File: src/rtl/bin2bcd_seq.sv
// bin2bcd_seq: bit-serial double-dabble binary to BCD converter
// with valid/ready handshakes, optional signed input and overflow flag.
module bin2bcd_seq #(
  parameter int BIN_W  = 16,
  parameter int DIGITS = 5,
  parameter int SIGNED = 0
) (
  input  logic                  clk,
  input  logic                  rst_n,
  input  logic                  in_valid,
  output logic                  in_ready,
  input  logic [BIN_W-1:0]      in_bin,
  output logic                  out_valid,
  input  logic                  out_ready,
  output logic [4*DIGITS-1:0]   out_bcd,
  output logic                  out_neg,
  output logic                  out_ovf
);

  localparam int BW = 4 * DIGITS;
  localparam int SW = BW + BIN_W;
  localparam int CW = (BIN_W > 2) ? $clog2(BIN_W) : 1;
  localparam logic [CW-1:0] LAST = CW'(BIN_W - 1);

  localparam logic [1:0] IDLE = 2'd0;
  localparam logic [1:0] CONV = 2'd1;
  localparam logic [1:0] DONE = 2'd2;

  logic [1:0]       state;
  logic [CW-1:0]    cnt;
  logic [SW-1:0]    sr;
  logic [SW-1:0]    adj;
  logic [SW-1:0]    shf;
  logic             msb;
  logic             neg_r;
  logic             ovf_r;
  logic             neg_in;
  logic [BIN_W-1:0] mag;

  assign in_ready = (state == IDLE);
  assign neg_in   = (SIGNED != 0) && in_bin[BIN_W-1];
  assign mag      = neg_in ? (~in_bin + BIN_W'(1)) : in_bin;

  // Digits are corrected independently; a BCD digit never exceeds 12 here.
  always_comb begin
    adj = sr;
    for (int k = 0; k < DIGITS; k++) begin
      if (sr[BIN_W+4*k +: 4] > 4'd4)
        adj[BIN_W+4*k +: 4] = sr[BIN_W+4*k +: 4] + 4'd3;
    end
  end

  assign shf = {adj[SW-2:0], 1'b0};
  assign msb = adj[SW-1];

  always_ff @(posedge clk or negedge rst_n) begin
    if (!rst_n) begin
      state     <= IDLE;
      cnt       <= '0;
      sr        <= '0;
      neg_r     <= 1'b0;
      ovf_r     <= 1'b0;
      out_valid <= 1'b0;
      out_bcd   <= '0;
      out_neg   <= 1'b0;
      out_ovf   <= 1'b0;
    end else begin
      unique case (state)
        IDLE: begin
          if (in_valid) begin
            sr    <= {{BW{1'b0}}, mag};
            neg_r <= neg_in;
            ovf_r <= 1'b0;
            cnt   <= '0;
            state <= CONV;
          end
        end
        CONV: begin
          sr    <= shf;
          ovf_r <= ovf_r | msb;
          cnt   <= cnt + CW'(1);
          if (cnt == LAST) begin
            out_bcd   <= shf[SW-1:BIN_W];
            out_neg   <= neg_r;
            out_ovf   <= ovf_r | msb;
            out_valid <= 1'b1;
            state     <= DONE;
          end
        end
        DONE: begin
          if (out_ready) begin
            out_valid <= 1'b0;
            state     <= IDLE;
          end
        end
        default: state <= IDLE;
      endcase
    end
  end

endmodule

File: config.mk
export PLATFORM = ihp-sg13g2
export DESIGN_NAME = bin2bcd_seq
export DESIGN_NICKNAME = d
export VERILOG_FILES = /design/src/rtl/bin2bcd_seq.sv
export SDC_FILE = /design/constraint.sdc
export NUM_CORES = 1
export LEC_CHECK = 0
export BUFFER_PORTS_ARGS = -buffer_cell sg13g2_buf_2
export CORE_MARGIN = 30
export CORE_UTILIZATION = 40
export DETAILED_ROUTE_END_ITERATION = 10
export SLEW_MARGIN = 10
export SYNTH_ARGS = -nofsm -noshare
export SYNTH_HDL_FRONTEND = slang
export SYNTH_SLANG_ARGS = --single-unit
export TNS_END_PERCENT = 20
File: constraint.sdc
create_clock -name clk -period 1.7 [get_ports clk]
set_clock_uncertainty 0.05 [all_clocks]
set_input_delay 0.51 -clock clk [delete_from_list [all_inputs] [get_ports clk]]
set_output_delay 0.51 -clock clk [all_outputs]
set_load 0.02 [all_outputs]
Word level (Yosys, flattened, before mapping)

Index checks and enable logic that the tools add are counted.

Input port bits: 20
Logic and storage cells: 50
Register bits: 65
Output and inout port bits: 24

$add $sub $neg: 6
Reduce and logical (&&, ||, !) cells: 7
Bitwise gates (word level): 1
Multiplexer cells: 18
Magnitude comparators: 5
Equal/unequal tests: 6

Operator list:

| cell                | number |
|---|---|
| $pmux 36 s2         | 1 |
| $mux 36             | 1 |
| $mux 4              | 6 |
| $add 4x2->4 const B | 5 |
| $gt 4x3->1 const B  | 5 |
| $pmux 4 s2          | 1 |
| $mux 2              | 3 |
| $ne 2x2->1 const B  | 3 |
| $pmux 2 s3          | 1 |
| $reduce_and 3->1    | 2 |
| $add 4x1->4 const B | 1 |
| $eq 4x4->1 const B  | 1 |
| $pmux 1 s2          | 2 |
| $reduce_and 2->1    | 2 |
| $reduce_bool 2->1   | 2 |
| $mux 1              | 3 |
| $eq 2x1->1 const B  | 1 |
| $eq 2x2->1 const B  | 1 |
| $logic_not 2->1     | 1 |
| $or 1x1->1          | 1 |

Longest topological paths before layout

Gate-level depths: netlist (run 1).

Word-level depth: 4
Depth in mapped cells: 8
Mapped depth without buffers: 4

Worst setup path after synthesis (run 1)

No wires, ideal clock.

Kind: input-to-reg
Start: input port in_valid
End: register sr[15]
Slack: 0.489 ns
Buffers on the path: 2
Data required time: 1.528 ns
Arrival time: 1.039 ns
Stages: 5
Library setup time: 0.122 ns
Path through: inv_1 > a21o_1 > buf_2 > buf_2 > mux2_1

Longest elaborated chain between the ends: 2

Ends and longest elaborated chain:

| item                              | RTL line | RTL |
|---|---|---|
| start, declared                   | 10       | `input logic in_valid,` |
| $ne 2x2->1 (no source line)       | -        |  |
| $reduce_and 2->1 (no source line) | -        |  |
| end signal, assigned              | 71       | `sr <= {{BW{1'b0}}, mag};` |
| end, declared                     | 31       | `logic [SW-1:0] sr;` |

Every way passes these cells.
A chain may end at the register's enable or synchronous reset.

Final worst setup path (run 1)

Start: register state[1]
End: output port in_ready

Longest elaborated chain between the ends: 1

Ends and longest elaborated chain:

| item                   | RTL line | RTL |
|---|---|---|
| start, declared        | 29       | `logic [1:0] state;` |
| start signal, assigned | 58       | `state <= IDLE;` |
| start signal, assigned | 75       | `state <= CONV;` |
| start signal, assigned | 87       | `state <= DONE;` |
| $logic_not 2->1        | 40       | `assign in_ready = (state == IDLE);` |
| end, declared          | 11       | `output logic in_ready,` |

Every way passes these cells.

==> metrics.md, run 1 <==
| Metric | Value |
|---|---|
| Status | finished, violations left |
| Failing checks | max-fanout violations |
| CTS HTree Levels | 4 |
| Die ar. | 32700 sq um |
| I/O pins | 44 |
| Vias in the first global route | approximately 2500 |
| Leak | around 500 nW |
| Cells after Synth | approximately 300 |
| Worst R2R Setup Slack | approximately 0.40 ns |
| Post-cts hold buffer count | 0 |
| Post-synth top cells | 65 x dfrbpq_1, 48 x mux2_1, 30 x nor2_1, 30 x o21ai_1, 26 x a21oi_1 |
| Antenna Nets Post-Route | 0 |
| Post-route insts no fill | 399 |
| Detailed Route WL | between 10000 and 15000 um |
| Worst Reg2Reg Path Length in Cells | 5 |
| Post-synthesis sequential area ratio | 0.545 |
| Slew @ Worst Pin | roughly 0.22 ns |
| Fin crit share | 0.846 |
| Final setup vio count | 0 |
| Largest area contributor in the netlist | dfrbpq_1 |
| Ratio of cells with drive above 1 in the final layout | 0.168 |
| RSZ-0062 raised after global routing | false |
| Die width | 181 um |
| Worst vdd ir | roughly 9 mV |
| Taps Inserted | 0 |
| First-pass GRT wire length | approximately 16000 um |
| Synthesized area per cell | between 15 and 20 sq um |
| Slew Limit Fails | 0 |
| Clock Tree Root | buf_4 |
| Combined area of the multi-input logic cells | 2230 sq um |
| Area added between synthesis and finish | 14.9% |
| Post-CTS Setup Bufs | 0 |
| Worst hold endpoint | out_bcd[2] |
| Drt drc | 0 |
| WL/cell | 25.5 um |
| Hold Path Depth | 2 |
| CORE AREA | ~14000 sq um |
| Post-CTS sizing | 0 |
| Detailed Place HPWL | about 7800 um |
| Nets | approximately 400 |
| GP Congestion | around 0.5 |
| Synth cell types | 23 |
| Synth warn | 1 |
| Data arrival, critical path | roughly 0.9 ns |
| Grt total ovfl | 0 |
| First DRT Iteration DRCs | between 80 and 90 |
| TritonRoute pass-1 iters | 4 |
| Reg clk slew, reported paths | 0.03 ns |
| Final Hold Vio Count | 0 |
| Storage cell area | roughly 3200 sq um |
| Row cnt | 31 |
| Critical Path RT | ~1.1 ns |
| Top cell type's share of synthesized area | 0.545 |
| Inst Count DP | 367 |
| F_max | just under 700 MHz |
| Initial antenna violation count | 0 |
| Min-delay worst type | reg -> reg |
| Minimum clock period | 1.44 ns |
| Main synth FF type | dfrbpq_1 |
| Worst-Skew Late Latency | between 0.3 and 0.4 ns |
| R2r endpoint | out_bcd[4] |
| Post-Syn Nets | about 330 |
| Maximum clock path buffer count | 2 |
| Cell with the most instances after synthesis | dfrbpq_1 |
| Power density cells | 980 nW/um^2 |
| Cts bufs inserted | 17 |
| CP Launch Point | state[1] |
| TritonCTS clock tree | done |
| RR Startpoint | state[0] |
| Antenna cells | 0 |
| Max FO, Critical Path | 8 |
| Filler Cell Count | approximately 840 |
| Vias per inst | between 5 and 6 |
| Synth area leaders | dfrbpq_1 54%, mux2_1 15%, o21ai_1 4.7%, a21oi_1 4.0%, nor2_1 3.7% |
| Crit path kind | reg -> out |
| Starting Density | 0.414 |
| CP endpoint kind | output port |
| Global-route usage over all layers | 0.0432 |
| Max-fanout violation count | 1 |
| Max-cap violations | 0 |
| Syn Std Cell Area | 5840 sq um |
| Hold Startpoint | out_bcd[2] |
| Largest net degree at the start of global routing | 17 |
| PortBufs | 42 |
| Chip Height | 181 um |
| Clock Sinks | 65 |
| Post-Route Setup TNS | 0 ns |
| Worst Setup Start Kind | register |
| Max-slew headroom | 0.911 |
| Register bit total from synthesis | between 60 and 70 |
| Vias | between 2000 and 2500 |
==> where the power goes <==
group | total [W] | internal [W] | switching, W
clock | 0.00118 | 0.000735 | 0.000446
sequential | 0.00333 | 0.00302 | 0.000308
combinational | 0.00207 | 0.00104 | 0.00103
==> routing by layer <==
layer	up-vias	routed length, um	GRT usage
Metal5	-	0	0
Metal4	0	126	0
Metal2	1050	5580	0.107
Metal3	32	4460	0.0694
Metal1	1267	-	-
==> layout by cell type, fill, tap and decap left out, types with 6 or more instances in the layout <==
master    count
o21ai_1      30
mux2_1       48
nor2_1       30
nand2b_1      6
inv_1        38
buf_1        32
nand2_1       9
a22oi_1      14
nor2b_1      11
buf_2        47
buf_8        17
a21oi_1      26
dfrbpq_1     65
==> flip-flops by register name, summed over array words and instances, names as in the netlist <==
signal,flops
cnt,4
ovf_r,1
out_bcd,20
out_valid,1
sr,36
out_ovf,1
state,2
==> kinds of logic after synthesis <==
group / after synthesis / share of synthesized area
compound gates: 73 / 0.119
flops: 65 / 0.545
mux: 48 / 0.149
xor+xnor: 5 / 0.0124
other cells: 1 / 0.00124
buf+inv: 45 / 0.0730
simple gates: 71 / 0.100
==> final cells by class <==
type,count,area share
Clock buffer,17,0.0584
Clock inverter,15,0.0122
Inverter,23,0.0186
Multi-Input combinational cell,197,0.332
Sequential cell,65,0.474
Tie cell,1,0.00108
Timing Repair Buffer,81,0.104
==> through the flow <==
stage / total power [W] / utilization / setup WS (ns) / hold WS, ns / area [sq um]
after floorplan: 0.00492 / - / 0.489 / 0.229 / 5840
after global placement: 0.00537 / 0.442 / 0.321 / 0.245 / 6240
after detailed placement: 0.00544 / 0.442 / 0.293 / 0.242 / 6240
after CTS: 0.00665 / 0.476 / 0.243 / 0.256 / 6710
after global routing: 0.00696 / 0.476 / 0.189 / 0.266 / 6710
final: 0.00658 / 0.476 / 0.262 / 0.253 / 6710
==> worst max-delay path, stage by stage, from the launching register on <==
cell,delay (ns)
dfrbpq_1,0.21
buf_1,0.17
nor2_1,0.06
buf_2,0.11
==> worst max path at each step <==
stage | endpoint | slack, ns | cells past startpoint
after floorplan | sr[15] | 0.49 | 5
after global placement | sr[13] | 0.32 | 6
after detailed placement | sr[12] | 0.29 | 6
after CTS | in_ready | 0.24 | 3
after global routing | in_ready | 0.19 | 3
final | in_ready | 0.26 | 3
(Power assumes the default switching activity.)
==> run 2: changes to the inputs <==
--- a/config.mk
+++ b/config.mk
@@ -5,6 +5,7 @@
 export SDC_FILE = /design/constraint.sdc
 export NUM_CORES = 1
 export LEC_CHECK = 0
+export ABC_AREA = 1
 export BUFFER_PORTS_ARGS = -buffer_cell sg13g2_buf_2
 export CORE_MARGIN = 30
 export CORE_UTILIZATION = 40
==> constraint.sdc (replaced) <==
create_clock -name clk -period 1.5 [get_ports clk]
set_clock_uncertainty 0.05 [all_clocks]
set_input_delay 0.45 -clock clk [delete_from_list [all_inputs] [get_ports clk]]
set_output_delay 0.45 -clock clk [all_outputs]
set_load 0.02 [all_outputs]
==> metrics.md, run 2 <==
| Metric | Value |
|---|---|
| Antenna cells | 0 (unchanged) |
| Max-fanout violation count | 1 (unchanged) |
| TritonCTS clock tree | done (unchanged) |
| Slowest CP cell | dfrbpq_1 (unchanged) |
| Die ar. | 31600 sq um (was 32700 sq um) |
| Slew Limit Fails | 0 (unchanged) |
| Antenna Nets Post-Route | 0 (unchanged) |
| Register bit total from synthesis | 65 (unchanged) |
| Critical Path RT | 1.65 ns (was 1.14 ns) |
| RSZ-0062 raised after global routing | false (unchanged) |
| First DRT Iteration DRCs | 60 (was 87) |
| Synth cell types | 22 (was 23) |
| CTS HTree Levels | 4 (unchanged) |
| Detailed Route WL | 9750 um (was 10200 um) |
| Vias per inst | 5.44 (was 5.89) |
| Filler Cell Count | 819 (was 836) |
| Post-synth top cells | 107 x nand2_1, 65 x dfrbpq_1, 42 x inv_1 (was 65 x dfrbpq_1, 48 x mux2_1, 30 x nor2_1, 30 x o21ai_1, 26 x a21oi_1) |
| Reg clk slew, reported paths | 0.03 ns (about the same) |
| Top cell type's share of synthesized area | 0.574 (was 0.545) |
| Main synth FF type | dfrbpq_1 (unchanged) |
| Commonest non-fill, non-tap cells in the layout | 107 x nand2_1, 65 x dfrbpq_1, 57 x inv_1 (was 65 x dfrbpq_1, 48 x mux2_1, 47 x buf_2) |
| Vias in the first global route | 2559 (was 2523) |
| First-pass GRT wire length | 15700 um (was 16300 um) |
| CP peak stage delay | 0.23 ns (was 0.21 ns) |
| Max-cap violations | 0 (unchanged) |
| Failing checks | max-fanout violations (unchanged) |
| Min-delay worst type | in -> reg (was reg -> reg) |
| Cell with the most instances after synthesis | nand2_1 (was dfrbpq_1) |
| Status | finished, violations left (unchanged) |
| Area added between synthesis and finish | 17.8% (was 14.9%) |
| Most common cell after layout, fill and taps aside | nand2_1 (was dfrbpq_1) |
| Clock Sinks | 65 (unchanged) |
| TritonRoute pass-1 iters | 4 (unchanged) |
| Post-Syn Nets | 359 (was 328) |
| Taps Inserted | 0 (unchanged) |
| Grt total ovfl | 0 (unchanged) |
| F_max | approximately 760 MHz |
| Max FO, Critical Path | 8 (unchanged) |
| Crit path kind | reg -> reg (was reg -> out) |
| WL/cell | 22.6 um (was 25.5 um) |
| Most flops, register | sr (unchanged) |
| Worst Setup Start Kind | register (unchanged) |
| Power density cells | 1100 nW/um^2 (was 980 nW/um^2) |
| I/O pins | 44 (unchanged) |
| Detailed Place HPWL | 7640 um (was 7800 um) |
| Global-route usage over all layers | 0.0448 (was 0.0432) |
| Cells after Synth | 339 (was 308) |
| Row cnt | 31 (unchanged) |
| Post-Route Setup TNS | 0 ns (unchanged) |
| PortBufs | 42 (unchanged) |
| Max FFs per register | 36 (unchanged) |
| CP cell instances | inv_4 > nor2_2 > buf_1 > buf_1 > buf_1 > nand2_1 > a22oi_1 (was buf_1 > nor2_1 > buf_2) |
| Fin crit share | 0.875 |
| Largest net degree at the start of global routing | 17 (unchanged) |
| Post-CTS Setup Bufs | 0 (unchanged) |
| Post-CTS sizing | 0 (unchanged) |
| Largest area contributor in the netlist | dfrbpq_1 (unchanged) |
| Initial antenna violation count | 0 (unchanged) |
| Chip Height | 178 um (was 181 um) |
| Worst-Skew Late Latency | 0.33 ns (about the same) |
| Vias | 2350 (was 2349) |
| Leak | 485 nW (was 500 nW) |
| Cts bufs inserted | 17 (unchanged) |
| Worst R2R Setup Slack | 0.19 ns (was 0.40 ns) |
| Worst vdd ir | 18.3 mV (was 9.22 mV) |
| Slew @ Worst Pin | 0.267 ns (was 0.223 ns) |
| CP endpoint kind | register (was output port) |
| Nets | 439 (was 406) |
| Post-synthesis sequential area ratio | 0.574 (was 0.545) |
| Regs by FF count | sr x36, out_bcd x20, cnt x4 (unchanged) |
| Synthesized area per cell | 16.4 sq um (was 19.0 sq um) |
| Minimum clock period | ~1.3 ns |
| Final setup vio count | 0 (unchanged) |
| Clock Tree Root | buf_4 (unchanged) |
| Die width | 178 um (was 181 um) |
| Max-slew headroom | 0.894 (was 0.911) |
| GP Congestion | 0.500 (was 0.493) |
| Core Util, Final | 0.476 (about the same) |
| Drt drc | 0 (unchanged) |
| CP dominant cell by count | buf_1 |
| Synth area leaders | dfrbpq_1 57%, nand2_1 14%, a21oi_1 4.4%, inv_1 4.1%, o21ai_1 4.1% (was dfrbpq_1 54%, mux2_1 15%, o21ai_1 4.7%, a21oi_1 4.0%, nor2_1 3.7%) |
| CORE AREA | 13700 sq um (was 14100 sq um) |
| Synth warn | 1 (unchanged) |
| Final Hold Vio Count | 0 (unchanged) |
| Data arrival, critical path | 1.46 ns (was 0.88 ns) |
| Ratio of cells with drive above 1 in the final layout | 0.183 (was 0.168) |
| Maximum clock path buffer count | 2 (unchanged) |
| Syn Std Cell Area | 5550 sq um (was 5840 sq um) |
| Post-cts hold buffer count | 0 (unchanged) |
| Starting Density | 0.404 (was 0.414) |
[run 2: changes by cell type after synthesis, sizes merged, moves of 3 or more]
cell | before | now
nor2 | 30 | 12
nor2b | 12 | 0
nand2 | 9 | 107
inv | 23 | 45
buf | 22 | 15
nand3 | 2 | 5
mux2 | 48 | 9
nor3 | 5 | 1
and2 | 5 | 0
xnor2 | 5 | 9
nand2b | 6 | 0
o21ai | 30 | 25
[run 2: cell type report]
class                      count  area [sq um]  share of cell area
clock inverter                15          81.6              0.0125
clock buffer                  17           392              0.0600
inverter                      45           265              0.0405
timing repair buffer          76           719               0.110
multi-input combinational    213          1890               0.289
tie                            1          7.26             0.00111
sequential                    65          3180               0.487
[run 2: logic make-up after synthesis]
group,after synthesis,synth area share
AND/OR/NAND/NOR,126,0.169
AO/OA/AOI/OAI,69,0.119
flip-flops,65,0.574
buffers and inverters,60,0.0847
XOR/XNOR,9,0.0235
multiplexers,9,0.0294
other,1,0.00131
[run 2: report_power, final]
part,switching (W),internal [W],total (W)
combinational,0.00124,0.000834,0.00208
clock,0.000504,0.000833,0.00134
sequential,0.000283,0.00351,0.00379
[run 2: final timing paths]
check | from | end | cells past startpoint
worst max register to register | state[0] | sr[3] | 7
worst min register to register | sr[16] | sr[16] | 2
max in group asynchronous | rst_n | sr[13] | 3
worst max-delay path | state[0] | sr[3] | 7
min in group asynchronous | rst_n | cnt[0] | 1
worst min-delay path | out_ready | state[1] | 2
[run 2: critical path: cells and delay by family (launching register included)]
family | cells | cell delay [ns]
buf+inv | 4 | 0.61
simple gates | 2 | 0.19
compound gates | 1 | 0.09
flops | 1 | 0.23
[run 2: layer usage]
| metal | part of all wire | GRT usage | routed length [um] | vias up |
|---|---|---|---|---|
| Metal5 | 0 | 0 | 0 | - |
| Metal4 | 0.0078 | 0 | 76 | 0 |
| Metal3 | 0.49 | 0.0782 | 4740 | 16 |
| Metal2 | 0.51 | 0.104 | 4940 | 1026 |
| Metal1 | - | - | - | 1308 |
[run 2: stage by stage]
step                hold slack [ns]  instance area [sq um]  total power [W]  cells  setup slack (ns)
floorplan                     0.218                   5550          0.00524    339             0.381
global placement              0.233                   6060          0.00586    400             0.208
detailed placement            0.234                   6060          0.00593    400             0.165
CTS                           0.202                   6540          0.00729    432             0.162
global route                  0.193                   6540          0.00769    432            0.0470
finish                        0.216                   6540          0.00721    432             0.188
==> run 3: changes to the inputs <==
--- a/config.mk
+++ b/config.mk
@@ -7,9 +7,12 @@
 export LEC_CHECK = 0
 export ABC_AREA = 1
 export BUFFER_PORTS_ARGS = -buffer_cell sg13g2_buf_2
+export CELL_PAD_IN_SITES_DETAIL_PLACEMENT = 1
+export CELL_PAD_IN_SITES_GLOBAL_PLACEMENT = 1
 export CORE_MARGIN = 30
 export CORE_UTILIZATION = 40
 export DETAILED_ROUTE_END_ITERATION = 10
+export PLACE_DENSITY_LB_ADDON = 0.1
 export SLEW_MARGIN = 10
 export SYNTH_ARGS = -nofsm -noshare
 export SYNTH_HDL_FRONTEND = slang
==> metrics.md, run 3 (synthesized netlist as in run 2, its figures left out) <==
| Metric | Value |
|---|---|
| Status | finished, violations left (unchanged) |
| Failing checks | max-fanout violations (unchanged) |
| Worst vdd ir | 12.6 mV (was 18.3 mV) |
| CTS HTree Levels | 4 (unchanged) |
| CP cell instances | nor2_1 > buf_2 (was inv_4 > nor2_2 > buf_1 > buf_1 > buf_1 > nand2_1 > a22oi_1) |
| Reg clk slew, reported paths | 0.03 ns (about the same) |
| Worst Reg2Reg Path Length in Cells | 8 (was 7) |
| Post-CTS Setup Bufs | 0 (unchanged) |
| Buf+Inv Stages, Crit Path | 1 (was 4) |
| Antenna Nets Post-Route | 0 (unchanged) |
| Worst Setup Start Kind | register (unchanged) |
| Storage cell area | 3180 sq um (unchanged) |
| Drt drc | 0 (unchanged) |
| Ratio of cells with drive above 1 in the final layout | 0.169 (was 0.183) |
| CORE AREA | 13700 sq um (unchanged) |
| CP peak stage delay | 0.22 ns (was 0.23 ns) |
| CP Launch Point | state[0] (unchanged) |
| Row cnt | 31 (unchanged) |
| Post-CTS sizing | 0 (unchanged) |
| Nets | 440 (was 439) |
| Final setup vio count | 0 (unchanged) |
| Max FO, Critical Path | 4 (was 8) |
| Post-Route Setup TNS | 0 ns (unchanged) |
| Post-route insts no fill | 433 (was 432) |
| First-pass GRT wire length | 17100 um (was 15700 um) |
| Chip Height | 178 um (unchanged) |
| Data arrival, critical path | 0.73 ns (was 1.46 ns) |
| Inst Count DP | 401 (was 400) |
| Commonest non-fill, non-tap cells in the layout | 107 x nand2_1, 65 x dfrbpq_1, 57 x inv_1 (unchanged) |
| Slew @ Worst Pin | 0.216 ns (was 0.267 ns) |
| Most flops, register | sr (unchanged) |
| Metal4 wire len | 76 um (unchanged) |
| Cell family with most CP delay | flip-flops (was buffers and inverters) |
| Post-cts hold buffer count | 0 (unchanged) |
| Crit path capture | in_ready (was sr[3]) |
| Max FFs per register | 36 (unchanged) |
| Metal2 Wirelength | 5810 um (was 4940 um) |
| Vias | 2400 (was 2350) |
| GP Congestion | 0.487 (was 0.500) |
| Combined area of the multi-input logic cells | 1890 sq um (unchanged) |
| Slowest CP cell | dfrbpq_1 (unchanged) |
| R2r endpoint | out_bcd[9] (was sr[3]) |
| CP endpoint kind | output port (was register) |
| Worst R2R Setup Slack | 0.30 ns (was 0.19 ns) |
| Leak | 444 nW (was 485 nW) |
| Detailed Place HPWL | 8290 um (was 7640 um) |
| Largest net degree at the start of global routing | 17 (unchanged) |
| Max-cap violations | 0 (unchanged) |
| Min setup slack post-route | 0.271 ns (was 0.188 ns) |
| Minimum clock period | 1.23 ns (was 1.31 ns) |
| Max-slew headroom | 0.914 (was 0.894) |
| Fin crit share | 0.820 (was 0.875) |
| Initial antenna violation count | 0 (unchanged) |
| Vias per inst | 5.54 (was 5.44) |
| TritonRoute pass-1 iters | 4 (unchanged) |
| Cell count along the critical path | 2 (was 7) |
| Min-delay worst type | in -> reg (unchanged) |
| Worst-Skew Late Latency | 0.33 ns (about the same) |
| Global-route usage over all layers | 0.0489 (was 0.0448) |
| Die width | 178 um (unchanged) |
| WL/cell | 24.4 um (was 22.6 um) |
| Grt total ovfl | 0 (unchanged) |
| Area added between synthesis and finish | 17.3% (was 17.8%) |
| Slew Limit Fails | 0 (unchanged) |
| Taps Inserted | 0 (unchanged) |
| Power density cells | 1110 nW/um^2 (was 1100 nW/um^2) |
| Cts bufs inserted | 17 (unchanged) |
| Clock Sinks | 65 (unchanged) |
| Starting Density | 0.404 (unchanged) |
| Vias in the first global route | 2608 (was 2559) |
| Critical Path RT | 1.00 ns (was 1.65 ns) |
| Maximum clock path buffer count | 2 (unchanged) |
| Filler Cell Count | 960 (was 819) |
| First DRT Iteration DRCs | 138 (was 60) |
| I/O pins | 44 (unchanged) |
| F_max | 813 MHz (was 762 MHz) |
| RR Startpoint | state[0] (unchanged) |
| PortBufs | 42 (unchanged) |
| Routed wl Metal3 | 4670 um (was 4740 um) |
| Final Hold Vio Count | 0 (unchanged) |
| Pre-CTS setup slack | 0.160 ns (was 0.165 ns) |
| Detailed Route WL | 10600 um (was 9750 um) |
| Regs by FF count | sr x36, out_bcd x20, cnt x4 (unchanged) |
| Most common cell after layout, fill and taps aside | nand2_1 (unchanged) |
| Max-fanout violation count | 1 (unchanged) |
| RSZ-0062 raised after global routing | false (unchanged) |
| TritonCTS clock tree | done (unchanged) |
| Clock Tree Root | buf_4 (unchanged) |
| Antenna cells | 0 (unchanged) |
| Die ar. | 31600 sq um (unchanged) |
| Crit path kind | reg -> out (was reg -> reg) |
run 3: worst reg2reg max path, stage delays in order (launching register included):
cell      delay, ns
dfrbpq_1       0.23
inv_4          0.05
nor2_2         0.12
inv_8          0.05
nor2_2         0.13
buf_1          0.21
buf_1          0.14
nand2_1        0.07
o21ai_1        0.04
run 3: worst min path at each step:
| stage | start | end | slack, ns | depth (start not counted) |
|---|---|---|---|---|
| floorplan | sr[16] | sr[16] | 0.22 | 2 |
| global placement | out_bcd[10] | out_bcd[10] | 0.23 | 2 |
| detailed placement | out_bcd[2] | out_bcd[2] | 0.23 | 2 |
| CTS | out_ready | state[1] | 0.20 | 2 |
| global route | out_ready | state[1] | 0.19 | 2 |
| finish | out_ready | state[1] | 0.22 | 2 |
run 3: report_power, final:
group          switching [W]  internal (W)  total, W
registers           0.000289       0.00351   0.00380
clock network       0.000510      0.000832   0.00134
logic                0.00128      0.000810   0.00209
run 3: cell type report:
class / count / share of cell area
Sequential cell: 65 / 0.489
Multi-Input combinational cell: 213 / 0.290
Timing Repair Buffer: 77 / 0.106
Clock buffer: 17 / 0.0602
Inverter: 45 / 0.0407
Clock inverter: 15 / 0.0125
Tie cell: 1 / 0.00111
run 3: metal layers:
layer,track usage,share of wire,up-vias
Metal1,-,-,1319
Metal2,0.124,0.55,1069
Metal3,0.0769,0.44,12
Metal4,0,0.0072,0
Metal5,0,0,-
run 3: per-stage QoR:
step                power, W  area [sq um]  utilization  hold WS [ns]
CTS                  0.00734          6510        0.474         0.202
detailed placement   0.00596          6040        0.440         0.235
global route         0.00775          6510        0.474         0.188
floorplan            0.00524          5550            -         0.218
global placement     0.00588          6040        0.440         0.234
finish               0.00723          6510        0.474         0.222
